**src/rtl/pwm_motor_timer.sv**
```systemverilog
// pwm_motor_timer
//   Motor PWM timer/controller: switch-selected duty PWM, direction output with a forced
//   dead time before any direction change, latched overcurrent fault, and the free-running
//   TCR.E square wave that steps the 7-segment digit select.
module pwm_motor_timer #(
    parameter int PERIOD       = 100000, // CLK cycles per PWM period, multiple of 2**DUTY_W
    parameter int CNT_W        = 17,     // period counter width, 2**CNT_W >= PERIOD
    parameter int DUTY_W       = 4,      // duty request width
    parameter int DEAD_PERIODS = 8       // PWM periods of forced-off time on direction change
) (
    input  logic              CLK,
    input  logic              RST,
    input  logic              Enable,
    input  logic              SW7,
    input  logic              SnsA,
    input  logic [DUTY_W-1:0] Duty,
    output logic              PWM,
    output logic              DIR,
    output logic              E,
    output logic              Fault,
    output logic [1:0]        State
);

    localparam int STEP   = PERIOD / (2 ** DUTY_W);
    localparam int DEAD_W = $clog2(DEAD_PERIODS + 1);

    typedef enum logic [1:0] {
        ST_IDLE  = 2'd0,
        ST_RUN   = 2'd1,
        ST_DEAD  = 2'd2,
        ST_FAULT = 2'd3
    } state_t;

    // Two-stage synchronizers: bit 0 is the metastable stage, bit 1 is the usable value
    logic [1:0]        r_en_sync;
    logic [1:0]        r_sw7_sync;
    logic [1:0]        r_sns_sync;

    logic [CNT_W-1:0]  r_cnt;
    logic [DUTY_W-1:0] r_duty_q;
    logic [DEAD_W-1:0] r_dead_cnt;
    state_t            r_state;
    logic              r_pwm;
    logic              r_dir;
    logic              r_e;
    logic              r_fault;

    logic              w_en;
    logic              w_sw7;
    logic              w_sns;
    logic              w_wrap;
    logic              w_dir_req;
    logic [CNT_W-1:0]  w_on_cycles;

    assign w_en        = r_en_sync[1];
    assign w_sw7       = r_sw7_sync[1];
    assign w_sns       = r_sns_sync[1];
    assign w_wrap      = (r_cnt == CNT_W'(PERIOD - 1));
    assign w_dir_req   = (w_sw7 != r_dir);
    assign w_on_cycles = CNT_W'(r_duty_q) * CNT_W'(STEP);

    // Bring the asynchronous switch and sense inputs into the CLK domain
    always_ff @(posedge CLK or posedge RST) begin
        if (RST) begin
            r_en_sync  <= '0;
            r_sw7_sync <= '0;
            r_sns_sync <= '0;
        end else begin
            // NOTE: non-blocking assignments let each stage capture the previous stage's old
            // value, which is what makes this a two-flop chain rather than a single wire.
            r_en_sync  <= {r_en_sync[0],  Enable};
            r_sw7_sync <= {r_sw7_sync[0], SW7};
            r_sns_sync <= {r_sns_sync[0], SnsA};
        end
    end

    // Free-running period counter, runs in every state
    always_ff @(posedge CLK or posedge RST) begin
        if (RST) begin
            r_cnt <= '0;
        end else if (w_wrap) begin
            r_cnt <= '0;
        end else begin
            r_cnt <= r_cnt + CNT_W'(1);
        end
    end

    // Duty is sampled only at the period boundary so a pulse in flight is never reshaped
    always_ff @(posedge CLK or posedge RST) begin
        if (RST) begin
            r_duty_q <= '0;
        end else if (w_wrap) begin
            r_duty_q <= Duty;
        end
    end

    // Registered PWM and display square wave, both derived from the period counter
    always_ff @(posedge CLK or posedge RST) begin
        if (RST) begin
            r_pwm <= 1'b0;
            r_e   <= 1'b0;
        end else begin
            r_pwm <= (r_state == ST_RUN) && (r_cnt < w_on_cycles);
            r_e   <= (r_cnt < CNT_W'(PERIOD / 2));
        end
    end

    // Control FSM: fault has top priority, then enable, then direction/dead-time handling
    always_ff @(posedge CLK or posedge RST) begin
        if (RST) begin
            r_state    <= ST_IDLE;
            r_dir      <= 1'b0;
            r_fault    <= 1'b0;
            r_dead_cnt <= '0;
        end else if (w_sns) begin
            r_state <= ST_FAULT;
            r_fault <= 1'b1;
        end else begin
            unique case (r_state)
                ST_FAULT: begin
                    // Sense is known clear here; leave only once the operator drops Enable
                    if (!w_en) begin
                        r_state <= ST_IDLE;
                        r_fault <= 1'b0;
                    end
                end
                ST_IDLE: begin
                    // Start on a period boundary so the first pulse is a full one
                    if (w_en && w_wrap) begin
                        if (w_dir_req) begin
                            r_state    <= ST_DEAD;
                            r_dead_cnt <= DEAD_W'(DEAD_PERIODS);
                        end else begin
                            r_state <= ST_RUN;
                        end
                    end
                end
                ST_RUN: begin
                    if (!w_en) begin
                        r_state <= ST_IDLE;
                    end else if (w_dir_req) begin
                        r_state    <= ST_DEAD;
                        r_dead_cnt <= DEAD_W'(DEAD_PERIODS);
                    end
                end
                ST_DEAD: begin
                    // Count whole periods; further SW7 activity does not restart the count
                    if (!w_en) begin
                        r_state <= ST_IDLE;
                    end else if (w_wrap) begin
                        r_dead_cnt <= r_dead_cnt - DEAD_W'(1);
                        if (r_dead_cnt == DEAD_W'(1)) begin
                            r_dir   <= w_sw7;
                            r_state <= ST_RUN;
                        end
                    end
                end
                default: begin
                    r_state <= ST_IDLE;
                end
            endcase
        end
    end

    assign PWM   = r_pwm;
    assign DIR   = r_dir;
    assign E     = r_e;
    assign Fault = r_fault;
    assign State = r_state;

endmodule

```
**config.mk**
```make
export PLATFORM = ihp-sg13g2
export DESIGN_NAME = pwm_motor_timer
export DESIGN_NICKNAME = d
export VERILOG_FILES = /design/src/rtl/pwm_motor_timer.sv
export SDC_FILE = /design/constraint.sdc
export NUM_CORES = 1
export LEC_CHECK = 0
export ABC_AREA = 1
export BUFFER_PORTS_ARGS = -buffer_cell sg13g2_buf_2
export CORE_MARGIN = 35
export CORE_UTILIZATION = 54
export CTS_CLUSTER_SIZE = 7
export DETAILED_ROUTE_END_ITERATION = 10
export GPL_TIMING_DRIVEN = 0
export PLACE_DENSITY = 0.77
export SLEW_MARGIN = 20
export SYNTH_ARGS = -nofsm -noshare
export SYNTH_HDL_FRONTEND = slang
export SYNTH_SLANG_ARGS = --single-unit
```
**constraint.sdc**
```tcl
create_clock -name CLK -period 1.4 [get_ports CLK]
set_input_delay 0.07 -clock CLK [delete_from_list [all_inputs] [get_ports CLK]]
set_output_delay 0.07 -clock CLK [all_outputs]
set_load 0.05 [all_outputs]
```
---- Word level (Yosys, flattened, before mapping) ----
Cells that the tools add are included.
word-level totals
  register bits ........................... 37
  word-level logic and storage cells ...... 62
cells by class
  add/subtract/negate cells ............... 2
  multipliers ............................. 1
  $lt $le $gt $ge ......................... 2
  equality and inequality tests ........... 16
  multiplexer cells ....................... 20
  bitwise operators ....................... 1
  reductions and logical operators ........ 9
operators with widths
  operator                                                                        count
  4-bit 2-to-1 mux                                                                5
  2-bit 2-to-1 mux                                                                9
  17-bit by 1-bit adder with 17-bit output, second input constant                 1
  17-bit == test, second input constant                                           1
  17-bit by 16-bit less-than comparator with 1-bit output, second input constant  1
  17-bit less-than comparator                                                     1
  17-bit 2-to-1 mux                                                               1
  4-bit by 12-bit multiplier with 16-bit output, second input constant            1
  4-bit inequality test, second input constant                                    3
  4-bit one-hot mux with 3 select lines                                           1
  5-bit AND reduction                                                             2
  2-bit inequality test, second input constant                                    4
  2-bit one-hot mux with 4 select lines                                           1
  3-bit inequality test, second input constant                                    2
  6-bit AND reduction                                                             1
  2-bit == test, second input constant                                            2
  4-bit by 1-bit == test with 1-bit output, second input constant                 1
  4-bit by 1-bit subtractor with 4-bit output, second input constant              1
  1-bit 2-to-1 mux                                                                3
  3-bit nonzero test                                                              1
  2-bit by 1-bit == test with 1-bit output, second input constant                 1
  1-bit logical AND                                                               2
  2-bit logical NOT                                                               1
  2-bit by 1-bit inequality test with 1-bit output, second input constant         1
  4 further kinds                                                                 4

---- Depth between registers and ports, before layout ----
Gate-level depths: netlist of the first run.
  depth in word-level cells ............... 6
  mapped depth ............................ 17
  mapped depth without buffers ............ 17

---- Worst setup path before layout of the first run ----
OpenSTA, ideal clock, no wires.
  path type ............................... reg2reg
  start point ............................. register r_cnt[1]
  end point ............................... register r_cnt[15]
  setup time .............................. 0.138 ns
  data arrival time ....................... 1.295 ns
  data required time ...................... 1.262 ns
  slack ................................... -0.033 ns
  cell stages (with the launch flop) ...... 13
  buffers on the path ..................... 0
  period minus slack after synthesis ...... 1.433 ns
  cell sequence ........................... dfrbpq_1 > nand3_1 > nor3_2 > nand2_2 > nor2_2 > nand2_2 > nor2_2 > nand2_2 > nor2_2 > nand2_2 > nor2_2 > nand2_2 > a221oi_1
between the ends
  longest elaborated chain between the ends .. 2
  elaborated cells on any way between the ends .. 3
  classes of those cells .................. 1 x add/sub; 1 x eq/ne; 1 x mux
RTL lines
  item                                                                        RTL line  source
  from (decl)                                                                 39        logic [CNT_W-1:0] r_cnt;
  from (signal assigned)                                                      84        r_cnt <= r_cnt + CNT_W'(1);
  17-bit by 1-bit adder with 17-bit output or 17-bit == test (tied branches)  84, 58
  17-bit 2-to-1 mux *                                                         81        end else if (w_wrap) begin
Mark *: on every way between the ends. The rest lies on a longest branch, timed or not.
A chain may end at the register's enable or synchronous reset.

---- Worst setup path after layout of the first run ----
  start point ............................. register r_cnt[2]
  end point ............................... register r_cnt[15]
The elaborated chain is that of the path after synthesis.

==> results of run 1 <==
[state kept, by name, summed over array words and instances (netlist names)]
| register | flops |
|---|---|
| r_cnt | 17 |
| r_dead_cnt | 4 |
| r_duty_q | 4 |
| State | 2 |
| r_en_sync | 2 |
| r_sns_sync | 2 |
| r_sw7_sync | 2 |
| DIR | 1 |
| E | 1 |
| Fault | 1 |
| PWM | 1 |
[stage by stage]
step | instance area (um^2) | hold WS [ns]
floorplan | 3860 | 0.102
global placement | 3990 | 0.161
detailed placement | 4040 | 0.161
CTS | 4420 | 0.000414
global route | 4650 | 0.206
finish | 4650 | 0.197
[metal layers]
layer   global-route usage [%]  routed length [um]
Metal5                       0                   0
Metal4                       0                 466
Metal3                    6.10                3050
Metal2                    9.06                3670
[area by class of cell]
cell class	count	share of cell area, %
clock buffers	9	2.81
multi-input cells	201	41.1
flip-flops and latches	37	39.3
inverters	39	4.96
clock inverters	3	0.351
repair buffers	59	11.5
[worst max path at each step]
| stage | startpoint | to | slack, ns | cells after the start |
|---|---|---|---|---|
| floorplan | r_cnt[0]$_DFF_PP0_ | r_cnt[15]$_DFF_PP0_ | -0.03 | 12 |
| global placement | r_cnt[0]$_DFF_PP0_ | r_cnt[15]$_DFF_PP0_ | -0.20 | 12 |
| detailed placement | r_cnt[0]$_DFF_PP0_ | r_cnt[15]$_DFF_PP0_ | -0.23 | 12 |
| CTS | r_cnt[0]$_DFF_PP0_ | r_cnt[15]$_DFF_PP0_ | -0.0007 | 12 |
| global route | r_cnt[2]$_DFF_PP0_ | r_cnt[15]$_DFF_PP0_ | -0.08 | 12 |
| finish | r_cnt[2]$_DFF_PP0_ | r_cnt[15]$_DFF_PP0_ | 0.02 | 12 |
[Yosys cell counts]
master,count
nor3_2,1
nand2_2,5
a21o_1,4
nand2_1,61
nor2b_1,5
mux2_1,1
inv_1,39
a21oi_1,15
buf_1,2
nor3_1,11
and2_1,1
dfrbpq_1,37
o21ai_1,17
nor4_1,2
xnor2_1,7
nand4_1,5
nand2b_1,8
nand3_1,23
a221oi_1,2
xor2_1,4
nor2_1,20
and3_1,1
a22oi_1,4
nor2_2,4
[layout by cell type, fill, tap and decap left out, types with 3 or more instances in the layout]
cell,Yosys,routed
nand2_1,61,46
buf_1,2,35
inv_1,39,34
dfrbpq_1,37,30
nand3_1,23,23
nand2_2,5,20
nor2_1,20,18
o21ai_1,17,17
buf_2,0,16
a21oi_1,15,12
nor3_1,11,9
buf_4,0,9
nand2b_1,8,8
inv_2,0,7
xnor2_1,7,7
dlygate4sd3_1,0,7
dfrbpq_2,0,7
nor2_2,4,6
nand4_1,5,5
nor2b_1,5,5
a21o_1,4,4
xor2_1,4,4
a22oi_1,4,4
nor3_2,1,3
a21oi_2,0,3
[repair_timing]
action / 4_1_cts / 5_1_grt
setup buffers: 12 / 19
gates cloned: 0 / 0
gates resized for setup: 20 / 20
pin swaps: 8 / 16
endpoints found under the setup margin: 11 / 11
hold buffers: 5 / 2
hold endpoints to repair: 5 / 2
[kinds of logic (layout without fill, tap and decap cells)]
| logic type | after synthesis | after routing | synth area share, % |
|---|---|---|---|
| flip-flops | 37 | 37 | 47.0 |
| multiplexers | 1 | 1 | 0.470 |
| AO/OA/AOI/OAI | 42 | 42 | 10.7 |
| buffers and inverters | 41 | 110 | 5.88 |
| XOR/XNOR | 11 | 11 | 4.14 |
| AND/OR/NAND/NOR | 147 | 147 | 31.8 |
[where the power goes]
part,total (uW),switching (uW),internal [uW]
Clock,490,248,242
Sequential,1530,40.6,1490
Combinational,187,111,76.0
==> flow_metrics.tcl, run 1 <==
set metrics [dict create \
    track_usage_pct 3.72 \
    boundaryPins 15 \
    yosysSeqAreaShare_pct 47.0 \
    drive_above_1_share_pct 21.0 \
    path_buf_inv 0 \
    fp.dieArea_um2 23900 \
    ant_nets 0 \
    cap_violations 0 \
    cts_sinks 37 \
    fin_util_pct 69.3 \
    crit_top_cell "nand2_2" \
    setup_viol 0 \
    min_period_ns 1.38 \
    wire_per_inst_um 20.7 \
    syn_avg_cell_area_um2 13.8 \
    drcViolationCount 0 \
    multi_input_area_um2 1910 \
    overflow 0 \
    worst_slew_pin_slew_ns 0.234 \
    slew_violations 0 \
    drtIter0Drc 162 \
    outcome "complete, no violations" \
    pre_cts_slack_ns -0.229 \
    dieHeight_um 155 \
    skew_ns 0.00683 \
    fmax_mhz 724 \
    rrSetupSlack_ns 0.02 \
    rr_endpoint "r_cnt[15]$_DFF_PP0_" \
    worstPathCellList "nand3_1, nor3_2, nand2_2, nor2_2, nand2_2, nor2_2, nand2_2, nor2_2, nand2_2, nor2_2, nand2_2, a221oi_1" \
    path_class "register to register" \
    cts_root_buf "buf_4" \
    min_period_over_period_pct 98.6 \
    portBuffers 14 \
    cts_made_buffers 9 \
    vias 2055 \
    grt_pass1_vias 1840 \
    synth_top_area_share_pct 47.0 \
    relSlewSlack_pct 90.6 \
    syn-cell-area_um2 3860 \
    fin_ws_ns 0.0193 \
    finalWeightedCongestion 0.471 \
    holdPathStages 0 \
    wl_mm 7.19 \
    dr.pass1.iters 4 \
    hold_end "r_sw7_sync[1]$_DFF_PP0_" \
    cts_tree "built" \
    diodes 0 \
    regArea_um2 1830 \
    drv_fanout 0 \
    synth_top_area_cell "dfrbpq_1" \
    power.total_uw 2210 \
    synth_area_leaders "dfrbpq_1, nand2_1, inv_1" \
    rows 21 \
    ir_drop_uv 5710 \
    yosysWarnings 1 \
    ys_types 24 \
    clkLatencyLatePin_ns 0.23 \
    instances_no_fill 348 \
    rsz0062_at_grt "yes" \
    final.setup.tns_ns 0 \
    cp-start-kind "register" \
    core_um2 6710 \
    slowest_stage "dfrbpq_2" \
    area.growth.synth_to_final_pct 20.6 \
    power.leakage_uw 0.154 \
    cp_max_fo 3 \
    dp_hpwl_mm 4.89 \
    antenna_found_initial 0 \
    finalHoldViolCount 0 \
    power_density_nw_per_um2 474 \
    grt_first_pass_wirelength_mm 10.4 \
    nets 356 \
    required_ns 1.49 \
    synth_cells 279 \
    n_fill_cell 331 \
    hp-class "register to register" \
    critPathMaxStageDelay_ns 0.20 \
    crit_path_end_kind "register" \
    grt_max_degree 9 \
    clockBufferDepth 2 \
    min_from "r_sw7_sync[0]$_DFF_PP0_" \
    reg2reg_depth 12 \
    arrival_ns 1.47 \
    initial_core_util_pct 57.5 \
    routed_via_density 5.91 \
    h-tree-depth 3 \
    cpLargestDelayFamily "simple AND/OR/NAND/NOR gates" \
    synth_seq_cells 37 \
    path_clk_slew_ns 0.04 \
    synthesis.nets 288 \
    r2r_start "r_cnt[2]$_DFF_PP0_" \
    die_x_um 155 \
    placedCellCount 300 \
    taps 0 \
]
Power figures use the tool's default switching activity.
==> run 2, diff against run 1 <==
--- a/config.mk
+++ b/config.mk
@@ -5,14 +5,12 @@
 export SDC_FILE = /design/constraint.sdc
 export NUM_CORES = 1
 export LEC_CHECK = 0
-export ABC_AREA = 1
 export BUFFER_PORTS_ARGS = -buffer_cell sg13g2_buf_2
 export CORE_MARGIN = 35
-export CORE_UTILIZATION = 54
+export CORE_UTILIZATION = 35
 export CTS_CLUSTER_SIZE = 7
 export DETAILED_ROUTE_END_ITERATION = 10
 export GPL_TIMING_DRIVEN = 0
-export PLACE_DENSITY = 0.77
 export SLEW_MARGIN = 20
 export SYNTH_ARGS = -nofsm -noshare
 export SYNTH_HDL_FRONTEND = slang
==> run 2 against run 1 <==
  * Critical path type unchanged
  * Sequential power shrank 6%
  * Total power decreased by 3.6%
  * Critical endpoint is now PWM$_DFF_PP0_
  * Maximum frequency increased by 0.72%
==> flow_metrics.tcl, run 2 <==
set metrics [dict create \
    worst_slew_pin_slew_ns 0.310 \
    power_density_nw_per_um2 419 \
    min_period_over_period_pct 97.9 \
    arrival_ns 1.46 \
    min_from "Duty[2]" \
    wire_per_inst_um 24.6 \
    synth_top_area_share_pct 43.4 \
    required_ns 1.49 \
    finalHoldViolCount 0 \
    cts_tree "built" \
    crit_path_end_kind "register" \
    path_clk_slew_ns 0.05 \
    drtIter0Drc 122 \
    die_x_um 179 \
    relSlewSlack_pct 87.6 \
    synth_seq_cells 37 \
    dr.pass1.iters 4 \
    n_fill_cell 712 \
    synth-simple-area-share_pct 26.4 \
    cap_violations 0 \
    rsz0062_at_grt "yes" \
    cts_sinks 37 \
    pwr-share-seq_pct 67.8 \
    synthMostInstantiatedCell "dfrbpq_1" \
    mostFrequentLayoutCells "buf_1, o21ai_1, nor2_1, dfrbpq_1, buf_2" \
    antenna_found_initial 0 \
    grt_max_degree 9 \
    wl_mm 9.01 \
    dr_wl_metal4_um 574 \
    hold_end "r_duty_q[2]$_DFFE_PP0P_" \
    yosysSeqAreaShare_pct 43.4 \
    vias 2303 \
    skew_ns 0.0111 \
    initial_core_util_pct 36.2 \
    finalWeightedCongestion 0.469 \
    top_register "r_cnt" \
    wl_metal3_mm 3.71 \
    dieHeight_um 179 \
    p_switching_uw 372 \
    placedCellCount 325 \
    reg2reg_depth 10 \
    synthMuxAreaShare_pct 0.870 \
    synth_top_area_cell "dfrbpq_1" \
    routed_via_density 6.29 \
    ir_drop_uv 6980 \
    ys_types 28 \
    r2r_start "r_duty_q[3]$_DFFE_PP0P_" \
    cp-start-kind "register" \
    holdPathStages 3 \
    power_frac_clock_pct 25.5 \
    rrSetupSlack_ns 0.03 \
    internal_power_uw 1750 \
    hp-class "input port to register" \
    syn-cell-area_um2 4170 \
    h-tree-depth 3 \
    cts_root_buf "buf_4" \
    synth_compound_area_share_pct 16.6 \
    grt_first_pass_wirelength_mm 13.7 \
    taps 0 \
    overflow 0 \
    synthesis.nets 298 \
    instances_no_fill 366 \
    rr_endpoint "PWM$_DFF_PP0_" \
    synth_cells 289 \
    outcome "complete, no violations" \
    regArea_um2 1830 \
    fmax_mhz 729 \
    core_um2 11500 \
    sw_frac_of_total_pct 17.5 \
    grt_pass1_vias 2214 \
    dp_hpwl_mm 6.39 \
    cts_made_buffers 9 \
    drv_fanout 0 \
    min_period_ns 1.37 \
    reg_top3 "r_cnt x17, r_dead_cnt x4, r_duty_q x4" \
    syn_avg_cell_area_um2 14.4 \
    drive_above_1_share_pct 17.8 \
    drcViolationCount 0 \
    metal2_length_mm 4.73 \
    ant_nets 0 \
    combPwrFrac_pct 6.7 \
    slew_violations 0 \
    synth-xor-area-share_pct 7.31 \
    setup_viol 0 \
    mostFrequentLayoutCell "buf_1" \
    boundaryPins 15 \
    rows 28 \
    synth_common_cells "dfrbpq_1, nor2_1, o21ai_1, a21oi_1, inv_1" \
    fp.dieArea_um2 32100 \
    yosysWarnings 1 \
    largest_register_ffs 17 \
    portBuffers 14 \
    nets 370 \
    synth_area_leaders "dfrbpq_1, o21ai_1, xnor2_1" \
    multi_input_area_um2 2200 \
    clkLatencyLatePin_ns 0.23 \
    track_usage_pct 3.67 \
    diodes 0 \
    final.setup.tns_ns 0 \
    clockBufferDepth 2 \
    holdWs_ns 0.0159 \
    path_class "register to register" \
    synth_comb_area_leader "simple AND/OR/NAND/NOR gates" \
    synth-main-ff-cell "dfrbpq_1" \
    power.leakage_uw 0.430 \
    area.growth.synth_to_final_pct 21.4 \
    cp_max_fo 8 \
]
run 2: changes by cell type after synthesis, moves of 8 or more:
cell	delta
a21oi_1	+8
and2_1	+10
buf_1	+10
inv_1	-20
nand2_1	-43
nand3_1	-16
nor2_1	+11
o21ai_1	+14
xnor2_1	+10
run 2: cells by family (layout without fill, tap and decap cells):
kind of cell / Yosys count / count (layout)
DFF: 37 / 37
and+or+nand+nor: 123 / 123
AOI/OAI and AO/OA: 71 / 71
muxes: 2 / 2
xor gates and xnor gates: 21 / 21
buffers and inverters: 35 / 112
run 2: worst max-delay path by stage:
stage / start / endpoint / slack, ns / cells past startpoint
after global placement: r_cnt[1]$_DFF_PP0_ / r_cnt[15]$_DFF_PP0_ / -0.18 / 7
after floorplan: r_cnt[2]$_DFF_PP0_ / r_cnt[15]$_DFF_PP0_ / 0.003 / 7
after detailed placement: r_cnt[12]$_DFF_PP0_ / r_dead_cnt[3]$_DFFE_PP0P_ / -0.39 / 11
final: r_duty_q[3]$_DFFE_PP0P_ / PWM$_DFF_PP0_ / 0.03 / 10
after global routing: r_duty_q[3]$_DFFE_PP0P_ / PWM$_DFF_PP0_ / -0.07 / 10
after CTS: r_cnt[12]$_DFF_PP0_ / r_dead_cnt[3]$_DFFE_PP0P_ / 0.0007 / 11
run 2: per-layer routing:
layer   part of all wire (%)  vias to the layer above  global-route usage, %
Metal5                     0                        -                      0
Metal1                     -                     1172                      -
Metal2                    52                     1009                   9.42
Metal4                   6.4                        0                 0.0278
Metal3                    41                      122                   5.62
run 2: timing repair:
item	CTS	global route
gates resized for setup	25	21
pin swaps	7	8
setup buffers	8	15
hold endpoints to repair	6	0
hold buffers	6	0
endpoints found under the setup margin	20	17
run 2: layout make-up:
type	instances	area share, %
Clock inverter	3	0.322
Inverter	19	2.04
Buffer	12	1.86
Clock buffer	13	3.15
Multi-Input combinational cell	217	43.4
Sequential cell	37	36.1
Timing Repair Buffer	65	13.1
run 2: worst max-delay path, stage by stage, from the launching register on:
cell and delay, ns:
dfrbpq_2 0.22, buf_2 0.10, buf_4 0.11, buf_2 0.10, buf_8 0.09, nand2_1 0.06
a221oi_1 0.21, nor4_2 0.09, nand3_1 0.06, nand3_1 0.09, o21ai_1 0.10
run 2: power groups by stage:
stage | sequential [uW] | clock, uW | combinational, uW
CTS | 1440 | 553 | 142
floorplan | 1480 | 0 | 63.3
global placement | 1460 | 0 | 119
detailed placement | 1460 | 0 | 129
finish | 1440 | 542 | 142
global route | 1440 | 609 | 160
run 2: metrics by stage:
step,utilization [%],setup WS (ns),power (uW),area (um^2)
global placement,37.3,-0.184,1580,4310
detailed placement,38.7,-0.393,1590,4470
floorplan,-,0.00250,1540,4180
global route,43.9,-0.0748,2210,5070
CTS,42.5,0.000654,2140,4900
finish,43.9,0.0292,2130,5070
==> run 3, diff against run 2 <==
--- a/config.mk
+++ b/config.mk
@@ -5,13 +5,13 @@
 export SDC_FILE = /design/constraint.sdc
 export NUM_CORES = 1
 export LEC_CHECK = 0
-export BUFFER_PORTS_ARGS = -buffer_cell sg13g2_buf_2
 export CORE_MARGIN = 35
 export CORE_UTILIZATION = 35
 export CTS_CLUSTER_SIZE = 7
 export DETAILED_ROUTE_END_ITERATION = 10
+export DONT_BUFFER_PORTS = 1
 export GPL_TIMING_DRIVEN = 0
-export SLEW_MARGIN = 20
+export SLEW_MARGIN = 5
 export SYNTH_ARGS = -nofsm -noshare
 export SYNTH_HDL_FRONTEND = slang
 export SYNTH_SLANG_ARGS = --single-unit
==> run 3 against run 2 <==
  * Critical path depth unchanged
  * Maximum frequency decreased by 0.18%
  * Cell count decreased by 2.7%
  * Sequential share of layout area increased by 0.66 points
  * Wire length decreased by 5.6%
  * Flip-flop and latch count unchanged
  * Sequential power about the same
  * Largest power group unchanged
  * Critical path type unchanged
  * Design area decreased by 1.6%
  * Largest cell class unchanged
==> flow_metrics.tcl, run 3 (same netlist as run 2, synthesis figures left out) <==
set metrics [dict create \
    grt_pass1_vias 2213 \
    cts_sinks 37 \
    clkLatencyLatePin_ns 0.23 \
    reg_top3 "r_cnt x17, r_dead_cnt x4, r_duty_q x4" \
    hp-class "input port to async pin" \
    cap_violations 0 \
    cpLargestDelayFamily "simple AND/OR/NAND/NOR gates" \
    finalWeightedCongestion 0.468 \
    post_dp_cell_area_um2 4330 \
    cp_max_fo 8 \
    worstPathCellList "buf_8, nor3_2, and4_1, and4_1, buf_8, buf_16, o21ai_1, a21oi_2, o21ai_1, a22oi_1" \
    nets 360 \
    largest_register_ffs 17 \
    ir_drop_uv 11700 \
    wire_per_inst_um 23.9 \
    dp_hpwl_mm 6.17 \
    min_period_over_period_pct 98.1 \
    fp.dieArea_um2 32100 \
    setup_viol 0 \
    cp-start-kind "register" \
    skew_ns 0.0108 \
    initial_core_util_pct 36.2 \
    cts_made_buffers 9 \
    overflow 0 \
    routed_via_density 6.45 \
    power.leakage_uw 0.438 \
    drive_above_1_share_pct 13.2 \
    crit_path_end_kind "register" \
    fin_ws_ns 0.0267 \
    relSlewSlack_pct 89.3 \
    h-tree-depth 3 \
    path_buf_inv 3 \
    taps 0 \
    slew_violations 0 \
    antenna_found_initial 0 \
    grt_first_pass_wirelength_mm 13.6 \
    power_density_nw_per_um2 422 \
    critPathMaxStageDelay_ns 0.20 \
    drtIter0Drc 139 \
    drv_fanout 0 \
    path_class "register to register" \
    mostFrequentLayoutCells "buf_1, o21ai_1, nor2_1, dfrbpq_1" \
    final_area_um2 4980 \
    top_register "r_cnt" \
    cts_tree "built" \
    grt_max_degree 9 \
    vias 2296 \
    die_x_um 179 \
    min_period_ns 1.37 \
    fmax_mhz 728 \
    dieHeight_um 179 \
    slowest_stage "dfrbpq_2" \
    path_clk_slew_ns 0.05 \
    diodes 0 \
    track_usage_pct 3.59 \
    drcViolationCount 0 \
    dr.pass1.iters 4 \
    outcome "complete, no violations" \
    rsz0062_at_grt "yes" \
    arrival_ns 1.47 \
    finalHoldViolCount 0 \
    required_ns 1.49 \
    mostFrequentLayoutCell "buf_1" \
    boundaryPins 15 \
    cts_root_buf "buf_4" \
    final.setup.tns_ns 0 \
    core_um2 11500 \
    ant_nets 0 \
    portBuffers 0 \
    worst_slew_pin_slew_ns 0.268 \
    area.growth.synth_to_final_pct 19.4 \
    rows 28 \
    clockBufferDepth 2 \
    wl_mm 8.50 \
    pre_cts_slack_ns -0.381 \
]
## run 3: cell count changes in the layout (fill, tap and decap cells not counted), sizes merged
cell	before	now
dlygate4sd3	6	7
buf	84	73
## run 3: area by class of cell
type,count,area [um^2]
Clock buffer,13,160
Clock inverter,3,16.3
Buffer,12,107
Timing Repair Buffer,55,590
Inverter,19,103
Sequential cell,37,1830
Fill cell,704,6550
Multi-Input combinational cell,217,2180
## run 3: power by group
part	internal, uW	switching, uW
clock	274	256
sequential	1430	43.2
combinational	43.0	60.4
total	1740	360
## run 3: timing repair
action / 4_1_cts / 5_1_grt
setup buffers: 6 / 21
setup endpoints to repair: 20 / 18
hold buffers: 7 / 0
resized for setup: 27 / 17
hold endpoints to repair: 7 / 0
pin swaps: 10 / 15
## run 3: path summary, 6_finish.rpt
path,cells after the start,start,end,slack [ns]
max,10,r_cnt[12]$_DFF_PP0_,r_dead_cnt[3]$_DFFE_PP0P_,0.03
min,1,RST,r_duty_q[2]$_DFFE_PP0P_,0.04
max reg2reg,10,r_cnt[12]$_DFF_PP0_,r_dead_cnt[3]$_DFFE_PP0P_,0.03
min reg2reg,0,r_sw7_sync[0]$_DFF_PP0_,r_sw7_sync[1]$_DFF_PP0_,0.20
max in group asynchronous,4,RST,E$_DFF_PP0_,0.56
min in group CLK,0,r_sw7_sync[0]$_DFF_PP0_,r_sw7_sync[1]$_DFF_PP0_,0.20
## run 3: metal layers
metal	track usage, %	wire length (um)	up-vias
Metal3	5.54	3650	102
Metal4	0	531	0
Metal1	-	-	1155
Metal5	0	0	-
Metal2	9.21	4320	1039
## run 3: metrics by stage
stage               power, uW  instances  hold WS, ns  utilization (%)
floorplan                1540        289        0.102                -
global placement         1560        289        0.103             36.2
detailed placement       1570        310        0.103             37.6
CTS                      2120        337       0.0456             41.6
global route             2180        356       0.0408             43.2
finish                   2100        356       0.0404             43.2
